File: src/rtl/uart_word_sched.sv
// uart_word_sched: round-robin scheduler that takes whole words from N_CH
// requesters and serialises each one as a header beat followed by
// WORD_SIZE/WORD_PART data beats, MSB first, toward a UART transmitter.
//
// Handshakes (both sides): a transfer happens on a rising clock edge where
// valid and ready are both high. Once byte_valid is raised, byte_data and
// byte_valid hold until byte_ready is seen. req_ready is a combinational
// accept strobe that is only ever raised toward a channel whose req_valid is
// high in that same cycle, so req_ready alone marks the accepted word.
//
// WORD_PART must be at least 8 so that the header {4'hA, grant_id} fits.
module uart_word_sched #(
  parameter int N_CH      = 4,
  parameter int WORD_SIZE = 32,
  parameter int WORD_PART = 8
) (
  input  logic                      clock,
  input  logic                      reset,
  input  logic                      en,
  input  logic [N_CH*WORD_SIZE-1:0] req_data,
  input  logic [N_CH-1:0]           req_valid,
  output logic [N_CH-1:0]           req_ready,
  output logic [WORD_PART-1:0]      byte_data,
  output logic                      byte_valid,
  input  logic                      byte_ready,
  output logic                      busy,
  output logic [3:0]                grant_id,
  output logic [15:0]               frame_cnt,
  output logic [1:0]                state_dbg
);

  localparam int BEATS = WORD_SIZE / WORD_PART;
  localparam int BW    = (BEATS > 1) ? $clog2(BEATS) : 1;

  typedef enum logic [1:0] {
    IDLE = 2'd0,
    HDR  = 2'd1,
    DATA = 2'd2
  } state_t;

  state_t               state;
  logic [3:0]           rr_ptr;
  logic [BW-1:0]        beat_cnt;
  logic [WORD_SIZE-1:0] shreg;

  logic                 win_found;
  logic [3:0]           win_idx;
  logic [WORD_SIZE-1:0] win_word;
  logic [4:0]           cand;
  logic                 accept;
  logic [WORD_PART-1:0] hdr_byte;

  // Round-robin search: first valid channel at or after rr_ptr, wrapping.
  always_comb begin
    win_found = 1'b0;
    win_idx   = '0;
    win_word  = '0;
    cand      = '0;
    for (int k = 0; k < N_CH; k++) begin
      cand = 5'(rr_ptr) + 5'(k);
      if (cand >= 5'(N_CH)) cand = cand - 5'(N_CH);
      for (int i = 0; i < N_CH; i++) begin
        if (!win_found && req_valid[i] && (cand == 5'(i))) begin
          win_found = 1'b1;
          win_idx   = 4'(i);
          win_word  = req_data[i*WORD_SIZE +: WORD_SIZE];
        end
      end
    end
  end

  assign accept = (state == IDLE) && en && win_found;

  // Accept strobe: one-hot on the winner, only in an IDLE cycle that grants.
  always_comb begin
    req_ready = '0;
    if (accept) begin
      for (int i = 0; i < N_CH; i++) begin
        req_ready[i] = (win_idx == 4'(i));
      end
    end
  end

  // Header beat carries a fixed tag nibble and the granted channel index.
  always_comb begin
    hdr_byte      = '0;
    hdr_byte[7:0] = {4'hA, grant_id};
  end

  // Byte-side outputs decoded purely from registered state.
  always_comb begin
    byte_valid = (state != IDLE);
    busy       = (state != IDLE);
    state_dbg  = state;
    case (state)
      HDR:     byte_data = hdr_byte;
      DATA:    byte_data = shreg[WORD_SIZE-1 -: WORD_PART];
      default: byte_data = '0;
    endcase
  end

  // Frame sequencer: grant, header, data beats, then back to IDLE.
  always_ff @(posedge clock or posedge reset) begin
    if (reset) begin
      state     <= IDLE;
      rr_ptr    <= '0;
      grant_id  <= '0;
      frame_cnt <= '0;
      beat_cnt  <= '0;
      shreg     <= '0;
    end else begin
      case (state)
        IDLE: begin
          if (accept) begin
            shreg    <= win_word;
            grant_id <= win_idx;
            beat_cnt <= '0;
            state    <= HDR;
          end
        end
        HDR: begin
          if (byte_ready) state <= DATA;
        end
        DATA: begin
          if (byte_ready) begin
            shreg <= shreg << WORD_PART;
            if (beat_cnt == BW'(BEATS - 1)) begin
              beat_cnt  <= '0;
              state     <= IDLE;
              rr_ptr    <= (grant_id == 4'(N_CH - 1)) ? 4'd0 : grant_id + 4'd1;
              frame_cnt <= frame_cnt + 16'd1;
            end else begin
              beat_cnt <= beat_cnt + BW'(1);
            end
          end
        end
        default: state <= IDLE;
      endcase
    end
  end

endmodule

File: config.mk
export PLATFORM = asap7
export DESIGN_NAME = uart_word_sched
export DESIGN_NICKNAME = d
export VERILOG_FILES = /design/src/rtl/uart_word_sched.sv
export SDC_FILE = /design/constraint.sdc
export NUM_CORES = 1
export LEC_CHECK = 0
export BUFFER_PORTS_ARGS = -buffer_cell BUFx3_ASAP7_75t_R
export CORE_MARGIN = 0.5
export CORE_UTILIZATION = 25
export CORNER = TC
export CTS_CLUSTER_SIZE = 10
export DETAILED_ROUTE_END_ITERATION = 12
export PLACE_DENSITY = 0.51
export REMOVE_ABC_BUFFERS = 1
export SYNTH_ARGS = -nofsm -noshare
export SYNTH_HDL_FRONTEND = slang
export SYNTH_SLANG_ARGS = --single-unit
export TNS_END_PERCENT = 50
File: constraint.sdc
# times in ps, capacitances in fF
create_clock -name clock -period 298 [get_ports clock]
set_input_delay 14.9 -clock clock [delete_from_list [all_inputs] [get_ports clock]]
set_output_delay 14.9 -clock clock [all_outputs]
set_load 1 [all_outputs]
File: asap7_excerpts/config.mk
# Some lines of asap7/config.mk
# The design's config.mk overrides what is set with ?=.
export DONT_USE_CELLS          = *x1p*_ASAP7* *xp*_ASAP7*
export DONT_USE_CELLS          += SDF* ICG*
export IO_PLACER_H             ?= M4
export IO_PLACER_V             ?= M5
export PLACE_DENSITY ?= 0.60
export MIN_ROUTING_LAYER       ?= M2
export MIN_CLK_ROUTING_LAYER   ?= M4
export MAX_ROUTING_LAYER       ?= M7
File: asap7_excerpts/tech.lef
# Some lines of asap7/lef/asap7_tech_1x_201209.lef
LAYER M1
  TYPE ROUTING ;
  DIRECTION VERTICAL ;
  PITCH 0.036 ;
  WIDTH 0.018 ;
END M1
LAYER M2
  TYPE ROUTING ;
  DIRECTION HORIZONTAL ;
  WIDTH 0.018 ;
  PITCH 0.045 0.036 ;
END M2
LAYER M3
  TYPE ROUTING ;
  DIRECTION VERTICAL ;
  PITCH 0.036 ;
  WIDTH 0.018 ;
END M3
LAYER M4
  TYPE ROUTING ;
  DIRECTION HORIZONTAL ;
  PITCH 0.048 ;
  WIDTH 0.024 ;
END M4
LAYER M5
  TYPE ROUTING ;
  DIRECTION VERTICAL ;
  PITCH 0.048 ;
  WIDTH 0.024 ;
END M5
LAYER M6
  TYPE ROUTING ;
  DIRECTION HORIZONTAL ;
  PITCH 0.064 ;
  WIDTH 0.032 ;
END M6
LAYER M7
  TYPE ROUTING ;
  DIRECTION VERTICAL ;
  PITCH 0.064 ;
  WIDTH 0.032 ;
  TYPE ROUTING ;
  DIRECTION VERTICAL ;
END M7
# Some lines of asap7/lef/asap7sc7p5t_28_R_1x_220121a.lef
SITE asap7sc7p5t
  CLASS CORE ;
  SIZE 0.054 BY 0.270 ;
END asap7sc7p5t
File: asap7_excerpts/setRC.tcl
# Some lines of asap7/setRC.tcl
# Resistance in kohm and capacitance in fF, per um of wire. Final timing uses extracted values instead.
set_layer_rc -layer M2 -resistance 4.62311E-02 -capacitance 1.84542E-01
set_layer_rc -layer M3 -resistance 3.63251E-02 -capacitance 1.53955E-01
set_layer_rc -layer M4 -resistance 2.03083E-02 -capacitance 1.89434E-01
set_layer_rc -layer M5 -resistance 1.93005E-02 -capacitance 1.71593E-01
set_layer_rc -layer M6 -resistance 1.18619E-02 -capacitance 1.76146E-01
set_layer_rc -layer M7 -resistance 1.25311E-02 -capacitance 1.47030E-01
set_wire_rc -signal -resistance 3.23151E-02 -capacitance 1.73323E-01
set_wire_rc -clock -resistance 5.13971E-02 -capacitance 1.44549E-01
File: asap7_excerpts/cells.lib
/* Parts of the Liberty data used for synthesis and timing (excerpt, values as in the source).
   Cells: for some kinds of gate, the type with the most total area after synthesis. Some cells of
   the worst setup path after synthesis are included. Delay tables are given for some arcs of that
   path, cut to the rows and columns near its slews and loads. Where several tables fit an arc's
   edges, the slowest sets its delay; tables that set no delay on this path are left out. Units and
   nominal conditions, the same in each file, are given once. Everything else is left out. */
/* asap7/lib/NLDM/asap7sc7p5t_AO_RVT_TT_nldm_211120.lib.gz */
library (asap7sc7p5t_AO_RVT_TT_nldm_211120) {
  delay_model : table_lookup;
  capacitive_load_unit (1,ff);
  leakage_power_unit : "1pW";
  time_unit : "1ps";
  voltage_unit : "1V";
  nom_temperature : 25;
  nom_voltage : 0.7;
  operating_conditions (PVT_0P7V_25C) {
    process : 1;
    temperature : 25;
    voltage : 0.7;
  }
  cell (AO221x1_ASAP7_75t_R) {
    area : 0.1458;
    leakage_power () {
      value : 116.07;
    }
    pin (Y) {
      direction : output;
      function : "(A1 * A2) + (B1 * B2) + (C)";
    }
    pin (A1) {
      direction : input;
      capacitance : 0.47191;
      rise_capacitance : 0.464921;
      fall_capacitance : 0.47191;
    }
    pin (A2) {
      direction : input;
      capacitance : 0.437606;
      rise_capacitance : 0.435392;
      fall_capacitance : 0.437606;
    }
    pin (B1) {
      direction : input;
      capacitance : 0.517836;
      rise_capacitance : 0.517645;
      fall_capacitance : 0.517836;
    }
    pin (B2) {
      direction : input;
      capacitance : 0.484954;
      rise_capacitance : 0.484954;
      fall_capacitance : 0.479405;
    }
    pin (C) {
      direction : input;
      capacitance : 0.481658;
      rise_capacitance : 0.475252;
      fall_capacitance : 0.481658;
    }
  }
}
/* asap7/lib/NLDM/asap7sc7p5t_INVBUF_RVT_TT_nldm_220122.lib.gz */
library (asap7sc7p5t_INVBUF_RVT_TT_nldm_211120) {
  lu_table_template (delay_template_7x7_x1) {
    variable_1 : input_net_transition;
    variable_2 : total_output_net_capacitance;
  }
  cell (BUFx2_ASAP7_75t_R) {
    area : 0.0729;
    leakage_power () {
      value : 136.426;
    }
    pin (Y) {
      direction : output;
      function : "A";
    }
    pin (A) {
      direction : input;
      capacitance : 0.534279;
      rise_capacitance : 0.534279;
      fall_capacitance : 0.53423;
    }
  }
  cell (BUFx3_ASAP7_75t_R) {
    area : 0.08748;
    pin (Y) {
      direction : output;
      function : "A";
      timing () {
        related_pin : "A";
        timing_sense : positive_unate;
        timing_type : combinational;
        cell_fall (delay_template_7x7_x1) {
          index_1 ("5, 10, 20, 40");
          index_2 ("1.44, 2.88, 5.76");
          values ( \
            "16.6395, 18.8667, 22.6254", \
            "18.3329, 20.5664, 24.3236", \
            "22.0225, 24.2364, 27.9728", \
            "28.2286, 30.5576, 34.4179" \
          );
        }
      }
    }
    pin (A) {
      direction : input;
      capacitance : 0.62959;
      rise_capacitance : 0.62959;
      fall_capacitance : 0.629566;
    }
  }
}
/* asap7/lib/NLDM/asap7sc7p5t_SEQ_RVT_TT_nldm_220123.lib */
library (asap7sc7p5t_SEQ_RVT_TT_nldm_220123) {
  lu_table_template (delay_template_7x7) {
    variable_1 : input_net_transition;
    variable_2 : total_output_net_capacitance;
  }
  cell (DFFASRHQNx1_ASAP7_75t_R) {
    area : 0.37908;
    leakage_power () {
      value : 288.555;
    }
    pin (QN) {
      direction : output;
      function : "IQN";
      timing () {
        related_pin : "CLK";
        timing_sense : non_unate;
        timing_type : rising_edge;
        cell_fall (delay_template_7x7) {
          index_1 ("5, 10");
          index_2 ("0.72, 1.44, 2.88");
          values ( \
            "52.3163, 58.133, 67.2161", \
            "54.0278, 59.8579, 68.9454" \
          );
        }
      }
    }
    pin (CLK) {
      direction : input;
      capacitance : 0.462899;
      rise_capacitance : 0.462899;
      fall_capacitance : 0.461096;
    }
    pin (D) {
      direction : input;
      capacitance : 0.561679;
      rise_capacitance : 0.561679;
      fall_capacitance : 0.558755;
    }
    pin (RESETN) {
      direction : input;
      capacitance : 0.73979;
      rise_capacitance : 0.73979;
      fall_capacitance : 0.737324;
    }
    pin (SETN) {
      direction : input;
      capacitance : 1.07945;
      rise_capacitance : 1.07724;
      fall_capacitance : 1.07945;
    }
    ff (IQN,IQNN) {
      clear : "!SETN";
      clocked_on : "CLK";
      next_state : "!D";
      preset : "!RESETN";
    }
  }
}
/* asap7/lib/NLDM/asap7sc7p5t_SIMPLE_RVT_TT_nldm_211120.lib.gz */
library (asap7sc7p5t_SIMPLE_RVT_TT_nldm_211120) {
  lu_table_template (delay_template_7x7_x1) {
    variable_1 : input_net_transition;
    variable_2 : total_output_net_capacitance;
  }
  cell (OR3x1_ASAP7_75t_R) {
    area : 0.08748;
    pin (Y) {
      direction : output;
      function : "(A) + (B) + (C)";
      timing () {
        related_pin : "A";
        timing_sense : positive_unate;
        timing_type : combinational;
        cell_fall (delay_template_7x7_x1) {
          index_1 ("10, 20");
          index_2 ("0.72, 1.44, 2.88, 5.76");
          values ( \
            "26.7856, 30.3813, 36.3023, 46.604", \
            "29.6559, 33.2429, 39.1567, 49.4658" \
          );
        }
      }
    }
    pin (A) {
      direction : input;
      capacitance : 0.591509;
      rise_capacitance : 0.591509;
      fall_capacitance : 0.589412;
    }
    pin (B) {
      direction : input;
      capacitance : 0.553062;
      rise_capacitance : 0.541743;
      fall_capacitance : 0.553062;
    }
    pin (C) {
      direction : input;
      capacitance : 0.553348;
      rise_capacitance : 0.540973;
      fall_capacitance : 0.553348;
    }
  }
  cell (XNOR2x1_ASAP7_75t_R) {
    area : 0.17496;
    pin (Y) {
      direction : output;
      function : "(A * B) + (!A * !B)";
      timing () {
        related_pin : "B";
        timing_sense : positive_unate;
        timing_type : combinational;
        when : "A";
        cell_rise (delay_template_7x7_x1) {
          index_1 ("20, 40, 80");
          index_2 ("0.72, 1.44");
          values ( \
            "22.8288, 24.8575", \
            "26.5616, 28.6793", \
            "32.2689, 34.4642" \
          );
        }
      }
    }
    pin (A) {
      direction : input;
      capacitance : 1.51956;
      rise_capacitance : 1.48636;
      fall_capacitance : 1.51956;
    }
    pin (B) {
      direction : input;
      capacitance : 1.51635;
      rise_capacitance : 1.50544;
      fall_capacitance : 1.51635;
    }
  }
}
# Word level (Yosys, flattened, before mapping)
# Cells that the tools add are included.
[classes]
add_sub_neg = 10
magnitude_cmp = 4
eq_ne = 23
muxes = 66
n_reduce_logical = 60
[ops]
columns = ["cell", "n"]
rows = [
  ["2-to-1 mux 32 bit", 18],
  ["2-to-1 mux 4 bit", 16],
  ["one-hot mux 32 bit (2 select lines)", 1],
  ["== test 5 x 2 -> 1 bit, second input constant", 8],
  ["logical AND 1 bit", 33],
  ["== test 5 x 1 -> 1 bit, second input constant", 4],
  ["zero test 5 bit", 4],
  ["2-to-1 mux 5 bit", 4],
  ["2-to-1 mux 1 bit", 17],
  ["adder 16 x 1 -> 16 bit, second input constant", 1],
  ["one-hot mux 8 bit (2 select lines)", 1],
  [">= comparator 5 x 3 -> 1 bit, second input constant", 3],
  ["zero test 1 bit", 15],
  ["subtractor 5 x 3 -> 5 bit, second input constant", 3],
  ["2-to-1 mux 2 bit", 7],
  ["== test 4 x 2 -> 1 bit, second input constant", 3],
  ["adder 4 x 2 -> 5 bit, second input constant", 2],
  ["!= test 2 bit, second input constant", 4],
  ["one-hot mux 2 bit (3 select lines)", 1],
  ["AND reduction 3 bit", 2],
  ["adder 4 x 1 -> 5 bit, second input constant", 1],
  ["subtractor 4 x 3 -> 5 bit, second input constant", 1],
  ["adder 4 x 1 -> 4 bit, second input constant", 1],
  ["== test 2 bit, second input constant", 2],
  ["10 further kinds", 11],
]
[totals]
register_bits = 60
elab_cells = 169

# Depth between registers and ports, before layout
[logic_depth]
word_depth = 68
mapped_depth = 8
mapped_depth_nobuf = 6

# Worst setup path after synthesis
# Ideal clock, no wire load.
[synth_path]
path_type = "reg-to-reg"
startpoint = "register beat_cnt[0]"
endpoint = "register frame_cnt[15]"
setup_time_ps = 27.8
arrival_time_ps = 299.6
t_required_ps = 270.2
slack_ps = -29.4
stages_incl_launch_ff = 8
synth_period_minus_slack_ps = 327.4
cell_sequence = "DFFASRHQNx1 -> OR2x2 -> OR5x1 -> BUFx3 -> OR3x1 -> OR5x1 -> NOR2x1 -> XNOR2x1"
[synth_via]
elab_chain_cells = 2
[synth_rtl]
columns = ["item", "line", "source"]
rows = [
  ["start: declaration", "43", "logic [BW-1:0] beat_cnt;"],
  ["start signal: assignment", "133", "beat_cnt <= beat_cnt + BW'(1);"],
  ["== test 2 bit", "127", "if (beat_cnt == BW'(BEATS - 1)) begin"],
  ["AND reduction 3 bit (no source line)", "--", ""],
  ["end signal: assignment", "131", "frame_cnt <= frame_cnt + 16'd1;"],
  ["end: declaration", "28", "output logic [15:0] frame_cnt,"],
]
# Every way passes these cells.
# A chain may end at the register's enable or synchronous reset.

# Worst setup path after layout
[layout_path]
startpoint = "register rr_ptr[1]"
endpoint = "output port req_ready[1]"
[layout_via]
elab_chain_cells = 67
word_cells_on_any_way = 111
cone_classes = "add/sub (7); order compare (4); eq/ne (13); mux (36); reduce/logical (51)"
[layout_rtl]
columns = ["item", "line", "source"]
rows = [
  ["start: declaration", "42", "logic [3:0] rr_ptr;"],
  ["start signal: assignment", "130", "rr_ptr <= (grant_id == 4'(N_CH - 1)) ? 4'd0 : grant_id + 4'd1;"],
  ["subtractor 4 x 3 -> 5 bit or >= comparator 4 x 3 -> 1 bit (tied branches)", "61", "if (cand >= 5'(N_CH)) cand = cand - 5'(N_CH);"],
  ["2-to-1 mux 5 bit", "61", ""],
  ["zero test 5 bit", "63", "if (!win_found && req_valid[i] && (cand == 5'(i))) begin"],
  ["logical AND 1 bit", "63", ""],
  ["2-to-1 mux 1 bit", "63", ""],
  ["zero test 1 bit", "63", ""],
  ["logical AND 1 bit (2 in series)", "63", ""],
  ["2-to-1 mux 1 bit", "63", ""],
  ["[48 not listed]", "--", ""],
  ["zero test 1 bit", "63", ""],
  ["logical AND 1 bit (2 in series)", "63", ""],
  ["2-to-1 mux 1 bit", "63", ""],
  ["zero test 1 bit", "63", ""],
  ["logical AND 1 bit (2 in series)", "63", ""],
  ["2-to-1 mux 4 bit or 2-to-1 mux 1 bit (tied branches)", "63", ""],
  ["== test 4 x 1 -> 1 bit or logical AND 1 bit (tied branches)", "79, 72", ""],
  ["2-to-1 mux 4 bit *", "77", "if (accept) begin"],
  ["end: declaration", "22", "output logic [N_CH-1:0] req_ready,"],
]
# Mark *: on every way between the ends. The rest lies on a longest branch, timed or not.

# The excerpt's cells in the synthesized netlist
[synth_cells_by_type]
columns = ["cell_type", "n", "total_area_um2"]
rows = [
  ["DFFASRHQNx1", 56, 21.228],
  ["AO221x1", 30, 4.374],
  ["BUFx2", 32, 2.333],
  ["OR3x1", 12, 1.050],
  ["BUFx3", 2, 0.175],
  ["XNOR2x1", 1, 0.175],
  ["other types (24)", 234, 23.372],
  ["all cells", 367, 52.707],
]

# Slew, load and delay along the worst setup path after synthesis
# Ideal clock, no wire load.
[synth_path_start]
path_type = "reg-to-reg"
launch_clk_at_ps = 0.0
[synth_arcs]
columns = ["cell_type", "pins", "edges", "in_slew_ps", "load_fF", "arc_delay_ps"]
rows = [
  ["DFFASRHQNx1", "CLK -> QN", "rise -> fall", 0.0, 2.23, 61.4],
  ["OR2x2", "B -> Y", "fall -> fall", 33.5, 1.58, 31.7],
  ["OR5x1", "E -> Y", "fall -> fall", 12.2, 0.63, 46.4],
  ["BUFx3", "A -> Y", "fall -> fall", 15.5, 4.46, 24.7],
  ["OR3x1", "A -> Y", "fall -> fall", 14.7, 2.51, 36.2],
  ["OR5x1", "E -> Y", "fall -> fall", 23.8, 2.42, 58.5],
  ["NOR2x1", "B -> Y", "fall -> rise", 28.4, 1.51, 18.0],
  ["XNOR2x1", "B -> Y", "rise -> rise", 22.4, 0.56, 22.8],
]
[synth_path_end]
arrival_time_ps = 299.6
t_required_ps = 270.2
slack_ps = -29.4

==> results.py <==
metrics = {
    "cells_and_area": {
        "multi_input_area_um2": 26.8,
        "regArea_um2": 21.2,
        "nNetsFinal": 879,
        "fillers": 994,
        "layout-drive-gt1-share_pct": 57.9,
        "areaGrowthSynthToFinish_pct": 65.3,
        "diodes": 0,
    },
    "floorplanning": {
        "core_um2": 207,
        "die_w_um": 15.5,
        "die_area_um2": 241,
        "pin_count": 172,
        "die_h_um": 15.5,
        "num_rows": 53,
        "initial_utilization_pct": 25.5,
    },
    "setup_path": {
        "cp_data_arrival_time_ps": 321,
        "worst_r2r_path_depth": 11,
        "crit_path_max_incr_delay_ps": 77,
        "r2r_end": "shreg[10]",
        "slowest_stage": "DFFASRHQNx1",
        "setup.worst_path.start_class": "register",
        "critPathKind": "reg2out",
        "startpoint": "rr_ptr[1]",
        "required_ps": 283,
        "endpoint": "req_ready[1]",
        "r2r_slack_ps": -32,
        "path_max_fanout": 4,
        "crit_top_cell": "BUFx3",
        "crit_chain": "BUFx3, AO21x1, NAND2x1, AND3x2, BUFx6f, OR3x1, BUFx3, NOR2x1, BUFx3",
        "critPathCaptureType": "output port",
        "r2r_start": "rr_ptr[1]",
    },
    "clock_tree": {
        "cts_root_buffer": "BUFx4",
        "worstSkewPairLatency_ps": 61,
        "htree_num_levels": 2,
        "clkTransAtPathRegs_ps": 32,
        "numCtsBuffers": 5,
        "cts_tree": "done",
        "cts.sinks": 56,
        "cts_buffer_depth": 2,
    },
    "timing": {
        "max_slew_margin_pct": 62.2,
        "worst_slack_ps": -37.5,
        "fmax_mhz": 2980,
        "whs_ps": 2.92,
        "worst_pin_slew_ps": 121,
        "finalCritPeriodShare_pct": 113,
        "final.setup_skew_ps": 4.32,
        "hold_viol_final": 0,
        "setup_viol": 36,
        "drv_slew": 0,
        "fin_crit_ps": 336,
        "final.setup.tns_ps": -594,
        "rsz0062_at_grt": "true",
    },
    "hold_path": {
        "min_path_type": "in2reg",
        "hold_start": "req_data[109]",
    },
    "logic_synthesis": {
        "synth.avg_cell_area_um2": 0.144,
        "syn_inst": 367,
        "yosysTopAreaCell": "DFFASRHQNx1",
        "yosysWarnings": 1,
        "synth_common_cells": "56 x DFFASRHQNx1, 52 x INVx1, 32 x BUFx2",
        "yosysMostFrequentCell": "DFFASRHQNx1",
        "async_reset_ff_share_pct": 100,
        "seq_area_frac_synth_pct": 40.3,
        "synth_top_area_share_pct": 40.3,
        "yosys_register_bits": 56,
        "ys.flop_type": "DFFASRHQNx1",
        "synth_cell_types": 30,
        "synthTopCellsByArea": "DFFASRHQNx1 40%, AO221x1 8.3%, AO222x2 7.3%",
        "syn_area_um2": 52.7,
    },
    "detailed_routing": {
        "ant_nets": 0,
        "viasPerCell": 6.41,
        "drt_wl_total_um": 1770,
        "wl_per_cell_um": 2.08,
        "drt_iter0_drc": 125,
        "first_pass_iters": 4,
        "drc_errors": 0,
        "detailroute.via_count": 5448,
    },
    "pwr": {
        "leakage_nw": 76.0,
        "combPwrFrac_pct": 58.9,
        "p_clk_share_pct": 9.5,
        "p_sw_uw": 446,
        "powerDensity_nw_per_um2": 13700,
        "p_int_uw": 743,
        "p_sw_share_pct": 37.5,
        "seqPwrFrac_pct": 31.5,
        "vdd_drop_max_mv": 3.29,
    },
    "global_route": {
        "grt_pass1_vias": 5438,
        "grt_max_degree": 57,
        "grt_overflow": 0,
        "grt_pass1_wl_um": 2660,
        "grtUsageTotal_pct": 8.65,
    },
    "outcome": {
        "violations": "setup timing",
        "outcome": "finished, violations left",
    },
    "placed_design": {
        "place.port_buffers": 169,
        "dp_hpwl_um": 1200,
        "routabilityCongestion": 0.562,
    },
    "job": {
        "drv_cap": 0,
    },
}
-- what timing repair did --
item / 4_1_cts / 5_1_grt
setup buffers: 15 / 13
pin swaps: 10 / 28
hold buffers: 114 / 3
hold endpoints to repair: 87 / 3
gates cloned: 2 / 2
setup endpoints to repair: 14 / 44
resized for setup: 10 / 23
-- power groups by stage --
stage / registers [mW] / logic, mW / clock network [mW]
2_1_floorplan: 0.384 / 0.388 / 0
3_3_place_gp: 0.385 / 0.600 / 0
3_5_place_dp: 0.385 / 0.603 / 0
4_1_cts: 0.376 / 0.668 / 0.117
5_1_grt: 0.381 / 0.734 / 0.123
6_report: 0.375 / 0.701 / 0.113
-- layout make-up --
| type | count | share of cell area [%] |
|---|---|---|
| Tap cell | 106 | 3.55 |
| Clock buffer | 6 | 0.670 |
| Clock inverter | 2 | 0.218 |
| Tie cell | 58 | 2.91 |
| Sequential cell | 56 | 24.4 |
| Timing Repair Buffer | 348 | 34.9 |
| Multi-Input combinational cell | 222 | 30.7 |
| Inverter | 52 | 2.64 |
-- placed cells by master (no fill, tap or decap), drive strengths merged, types with 6 or more instances in the layout --
cell type    n
BUF        354
DFFASRHQN   56
TIEHI       56
INV         54
AO221       30
AO21        26
AO222       22
OAI22       16
OR3         12
OA21        12
OAI21       11
AND3        11
XNOR2       11
AND2        10
NOR2         9
NAND2        9
AO32         8
OR2          7
AOI21        6
-- worst max-delay path, delay by kind of cell (launching register included) --
family                 cells  cell delay [ps]
flip-flops                 1               77
AND/OR/NAND/NOR            4               71
buffers and inverters      4               86
AO/OA/AOI/OAI              1               24
-- metrics by stage --
step	worst slack (ps)	cells	total power [mW]	area, µm²	utilization [%]
final	-37.5	850	1.19	87.1	42.1
after global routing	-48.3	850	1.24	87.1	42.1
after CTS	-37.2	835	1.16	85.0	41.0
after detailed placement	-4.41	696	0.989	74.0	35.7
after global placement	-1.98	696	0.984	74.0	35.7
after floorplan	-148	388	0.772	52.5	-
-- how the worst min path moves through the flow --
stage	endpoint	cells past startpoint
after floorplan	state_dbg[1]	1
after global placement	state_dbg[1]	2
after detailed placement	state_dbg[1]	2
after CTS	shreg[28]	3
after global routing	shreg[17]	3
final	shreg[13]	4
-- sequential cells by signal (all words and copies together), names as in the netlist --
| name | count |
|---|---|
| shreg | 32 |
| frame_cnt | 16 |
| rr_ptr | 2 |
| grant_id | 2 |
| state_dbg | 2 |
| beat_cnt | 2 |
-- metal layers --
metal  share of wire, %  vias to the layer above  track usage, %  wire, µm
M7                    0                        -               0         0
M3                   49                      366            17.8       865
M2                   38                     2923            19.4       678
M1                    -                     2063               -         -
M5                  4.4                        0            2.46        77
M6                    0                        0               0         0
M4                  8.3                       96            2.41       146
-- cell families (layout without fill, tap and decap cells) --
| family | Yosys count | count (layout) | share of synthesized area, % |
|---|---|---|---|
| AOI/OAI and AO/OA | 141 | 141 | 34.7 |
| buffers and inverters | 87 | 408 | 9.35 |
| and+or+nand+nor | 69 | 69 | 11.8 |
| DFF | 56 | 56 | 40.3 |
| xor gates and xnor gates | 12 | 12 | 3.68 |
| other | 2 | 58 | 0.166 |
(Power assumes the default switching activity.)
